## config.mk

```make
export PLATFORM = asap7
export DESIGN_NAME = round_controller
export DESIGN_NICKNAME = d
export VERILOG_FILES = /design/src/rtl/round_controller.sv
export SDC_FILE = /design/constraint.sdc
export NUM_CORES = 1
export LEC_CHECK = 0
export BUFFER_PORTS_ARGS = -buffer_cell BUFx2_ASAP7_75t_R
export CAP_MARGIN = 10
export CORE_MARGIN = 2
export CORE_UTILIZATION = 53
export CORNER = TC
export DETAILED_ROUTE_END_ITERATION = 10
export MAX_ROUTING_LAYER = M5
export PLACE_DENSITY = 0.75
export SYNTH_ARGS = -nofsm -noshare
export SYNTH_HDL_FRONTEND = slang
export SYNTH_SLANG_ARGS = --single-unit
```

## constraint.sdc

```tcl
# times in ps, capacitances in fF
create_clock -name clk -period 255 [get_ports clk]
set_clock_uncertainty 10 [all_clocks]
set_input_delay 38.25 -clock clk [delete_from_list [all_inputs] [get_ports clk]]
set_output_delay 38.25 -clock clk [all_outputs]
set_load 1 [all_outputs]
```

## src/rtl/round_controller.sv

```systemverilog
// round_controller
//   Game sequencer sitting between the comparator and the random number
//   generator / display. Runs the round timer, keeps a BCD score and asks the
//   random generator for a fresh number with a one-cycle pulse.
//
// Ports
//   clk        in   system clock, rising edge
//   rst        in   synchronous active-low reset
//   start      in   one-cycle start pulse (IDLE / OVER only)
//   tick       in   one-cycle 1 Hz enable
//   is_equal   in   comparator match level
//   new_num    out  one-cycle request for a new random number
//   score      out  BCD score [7:4] tens, [3:0] units, saturates at 99
//   time_left  out  BCD seconds remaining
//   state      out  00 IDLE, 01 PLAY, 10 WAIT_CLEAR, 11 OVER
//   game_over  out  high while in OVER
module round_controller #(
  parameter int unsigned ROUND_TIME = 10,
  parameter int unsigned MATCH_HOLD = 4,
  parameter int unsigned CLEAR_TO   = 16
) (
  input  logic       clk,
  input  logic       rst,
  input  logic       start,
  input  logic       tick,
  input  logic       is_equal,
  output logic       new_num,
  output logic [7:0] score,
  output logic [7:0] time_left,
  output logic [1:0] state,
  output logic       game_over
);

  typedef enum logic [1:0] {
    IDLE       = 2'b00,
    PLAY       = 2'b01,
    WAIT_CLEAR = 2'b10,
    OVER       = 2'b11
  } state_t;

  localparam logic [7:0] TIME_INIT  = {4'(ROUND_TIME / 10), 4'(ROUND_TIME % 10)};
  localparam logic [7:0] HOLD_LAST  = 8'(MATCH_HOLD - 1);
  localparam logic [7:0] CLEAR_LAST = 8'(CLEAR_TO - 1);

  state_t     state_q, state_d;
  logic [7:0] score_q, score_d;
  logic [7:0] time_q, time_d;
  logic [7:0] hold_q, hold_d;
  logic [7:0] clr_q, clr_d;
  logic       new_num_q, new_num_d;
  logic       game_over_q, game_over_d;
  logic       expire;

  function automatic logic [7:0] bcd_inc(input logic [7:0] v);
    logic [7:0] r;
    if (v == 8'h99)          r = v;
    else if (v[3:0] == 4'd9) r = {v[7:4] + 4'd1, 4'd0};
    else                     r = {v[7:4], v[3:0] + 4'd1};
    return r;
  endfunction

  function automatic logic [7:0] bcd_dec(input logic [7:0] v);
    logic [7:0] r;
    if (v == 8'h00)          r = v;
    else if (v[3:0] == 4'd0) r = {v[7:4] - 4'd1, 4'd9};
    else                     r = {v[7:4], v[3:0] - 4'd1};
    return r;
  endfunction

  // Final tick of the round; only meaningful while the round is running.
  assign expire = tick && (time_q == 8'h01);

  always_comb begin
    state_d   = state_q;
    score_d   = score_q;
    time_d    = time_q;
    hold_d    = hold_q;
    clr_d     = clr_q;
    new_num_d = 1'b0;

    unique case (state_q)
      IDLE, OVER: begin
        if (start) begin
          state_d   = PLAY;
          score_d   = '0;
          time_d    = TIME_INIT;
          hold_d    = '0;
          clr_d     = '0;
          new_num_d = 1'b1;
        end
      end

      PLAY: begin
        if (tick) time_d = bcd_dec(time_q);
        if (is_equal) begin
          // The cycle that would bring the counter to MATCH_HOLD qualifies.
          if (hold_q == HOLD_LAST) begin
            score_d   = bcd_inc(score_q);
            hold_d    = '0;
            clr_d     = '0;
            state_d   = WAIT_CLEAR;
            new_num_d = 1'b1;
          end else begin
            hold_d = hold_q + 8'd1;
          end
        end else begin
          hold_d = '0;
        end
        // Expiry wins over the state change but keeps a same-cycle score.
        if (expire) begin
          state_d   = OVER;
          new_num_d = 1'b0;
          hold_d    = '0;
        end
      end

      WAIT_CLEAR: begin
        if (tick) time_d = bcd_dec(time_q);
        if (!is_equal) begin
          state_d = PLAY;
          clr_d   = '0;
        end else if (clr_q == CLEAR_LAST) begin
          new_num_d = 1'b1;
          clr_d     = '0;
        end else begin
          clr_d = clr_q + 8'd1;
        end
        if (expire) begin
          state_d   = OVER;
          new_num_d = 1'b0;
          clr_d     = '0;
        end
      end

      default: state_d = IDLE;
    endcase

    game_over_d = (state_d == OVER);
  end

  always_ff @(posedge clk) begin
    if (!rst) begin
      state_q     <= IDLE;
      score_q     <= '0;
      time_q      <= TIME_INIT;
      hold_q      <= '0;
      clr_q       <= '0;
      new_num_q   <= 1'b0;
      game_over_q <= 1'b0;
    end else begin
      state_q     <= state_d;
      score_q     <= score_d;
      time_q      <= time_d;
      hold_q      <= hold_d;
      clr_q       <= clr_d;
      new_num_q   <= new_num_d;
      game_over_q <= game_over_d;
    end
  end

  assign new_num   = new_num_q;
  assign score     = score_q;
  assign time_left = time_q;
  assign state     = state_q;
  assign game_over = game_over_q;

endmodule
```

==> impl_metrics.toml <==
[run_status]
status = "complete, but fails checks"
violations = "negative setup slack"

[clock_network]
cts_tree = "built"
cts.clk_slew.worst_paths_ps = 33
root_buffer = "BUFx2"
clock-sinks = 36
clock_latency_ps = 52
htreeDepth = 2
clk_path_buf_depth = 2
cts_buffers = 5
cts_hold_buf = 0

[setup_path]
crit_required_ps = 284
r2r_start = "state[1]$_SDFF_PN0_"
end_kind = "flop"
crit_type = "reg2reg"
critPathMaxFanout = 6
worstPathArrival_ps = 295
cp-start-kind = "flop"
startpoint = "state[1]$_SDFF_PN0_"

[global_route]
grt_pass1_vias = 2331
track_usage = 0.07188
grt_overflow = 0
grt_pass1_wl_microns = 1007
grt_max_degree = 16

[timing]
grt_setup_unrepaired = "yes"
hold_violations = 0
setup_ws_ps = -11.79
slew_violations = 0
slew-limit-headroom = 0.8231
setup_viol = 14
post-route-period-util = 1.046
fmax_ghz = 3.748
hold_slack_ps = 11.60
timing.final.crit_period_ps = 266.8
max_slew.worst_pin.slew_ps = 56.62

[routing]
antenna_left = 0
wl_m2_microns = 244
drt-total-wl_microns = 620
drc_errors = 0
num_vias = 2490
routedWlPerCell_microns = 1.653
m4WireLength_microns = 40
wl_m3_microns = 320
drtIter0Drc = 88
routed_via_density = 6.640
highest_layer = "M5"
dr.pass1.iters = 3

[yosys]
syn_area_per_cell_sq_um = 0.1295
synth_seq_cells = 36
synth_warnings = 1
synth_nets = 243
synth_area_sq_um = 30.82
yosysUniqueCellTypes = 41
syn_inst = 238
yosysSeqAreaShare = 0.3406

[power_and_ir_drop]
finalPower_mw = 0.3364
powerDensity_nw_per_um2 = 8305
leakagePower_nw = 42.82
ir_drop_mv = 2.378

[die]
fp.dieH_microns = 11.63
coreArea_sq_um = 55.11
die_w_microns = 11.63
rows = 27
ioPinCount = 25
initial_core_util = 0.5593
die-area_sq_um = 135.1

[cells_and_area]
fillCellCount = 266
drive_gt1_frac = 0.5078
multi_input_area_sq_um = 18.91
finalCoreUtilization = 0.7349
fin_cells = 375
antenna_cells = 0
syn_to_final_growth_pct = 31.41
seq_area_sq_um = 10.50
fin_nets = 326

[flow_run]
drv_cap = 0

[placed_design]
portBuffers = 24
place_ws_ps = -14.35
gp_congestion = 0.6268
numPlacedInstances = 353
dp_hpwl_microns = 480.6

[min_path]
min_from = "rst"
hold_path_class = "in2reg"
## flip-flops by register name, indices dropped and copies added (netlist names)
signal     count
time_left      8
score          8
game_over      1
new_num        1
hold_q         8
clr_q          8
state          2
## report_power, final
| group | internal [mW] | switching, mW |
|---|---|---|
| logic | 0.0354 | 0.0343 |
| registers | 0.171 | 0.00285 |
| clock network | 0.0403 | 0.0528 |
## timing repair
action	CTS	global route
pin swaps	12	24
setup endpoints to repair	25	31
setup buffers	9	6
resized for setup	2	10
## path summary, 6_finish.rpt
path	to	slack [ps]	depth (start not counted)
worst max-delay path	time_left[6]$_SDFFE_PN0P_	-12	5
worst min-delay path	score[0]$_SDFFE_PN0P_	12	2
worst max register to register	time_left[6]$_SDFFE_PN0P_	-12	5
worst min register to register	clr_q[3]$_SDFFE_PN0P_	54	2
## critical path, cell delays in order (launching register included)
cell and delay (ps):
DFFHQNx1 76, XNOR2x1 37, OR5x1 64, OR2x2 33
AO21x1 25, OAI21x1 9
## layer usage
layer	GRT usage	up-vias
M1	-	1011
M3	0.1180	88
M2	0.1159	1371
M5	0.01357	0
M6	-	0
M4	0.01849	20
M7	-	-
## Yosys cell counts, drive strengths merged
cell	number	area, sq um
AND2	14	1.225
AND3	20	1.764
AND4	11	1.137
AND5	3	0.5249
AO21	9	0.8019
AO211	1	0.2333
AO22	1	0.1312
AO31	3	0.6998
AO32	2	0.2333
AOI21	7	0.8165
AOI211	2	0.3499
BUF	7	0.7436
DFFHQN	36	10.50
INV	33	1.502
MAJ	2	0.2624
NAND2	8	0.7582
NAND3	2	0.3208
NOR2	9	0.7873
NOR3	2	0.3208
OA21	18	1.837
OA211	8	0.9331
OA31	3	0.6561
OAI21	6	0.6998
OAI22	1	0.1458
OR2	2	0.2041
OR3	9	0.7873
OR4	9	0.9185
OR5	2	0.2333
XNOR2	5	0.8165
XOR2	3	0.4811
## layout by cell type (no fill, tap or decap), drive strengths merged, types with 9 or more instances in the layout
cell type / Yosys / final
OR4: 9 / 9
NOR2: 9 / 9
INV: 33 / 33
AND3: 20 / 20
AND2: 14 / 14
BUF: 7 / 90
OA21: 18 / 18
AND4: 11 / 11
DFFHQN: 36 / 36
OR3: 9 / 9
AO21: 9 / 9
## cells by family (layout without fill, tap and decap cells)
family	count (synthesis)	count (layout)	share of synthesized area
xor gates and xnor gates	8	8	0.04210
DFF	36	36	0.3406
AOI/OAI and AO/OA	61	61	0.2446
adders and majority gates	2	2	0.008515
and+or+nand+nor	91	91	0.2914
buffers and inverters	40	123	0.07285
## metrics by stage
stage / area [sq um] / setup TNS (ps)
floorplan: 31.30 / -77.13
global placement: 37.85 / -153.0
detailed placement: 37.85 / -204.2
CTS: 39.42 / -54.59
global route: 40.50 / -196.6
finish: 40.50 / -72.28
## cell type report
class                      instances  area share
clock buffer                       7     0.01584
tap                               54     0.03888
timing repair buffer              83      0.1818
sequential                        36      0.2592
multi-input combinational        162      0.4669
inverter                          33     0.03744
(Power assumes the default switching activity.)
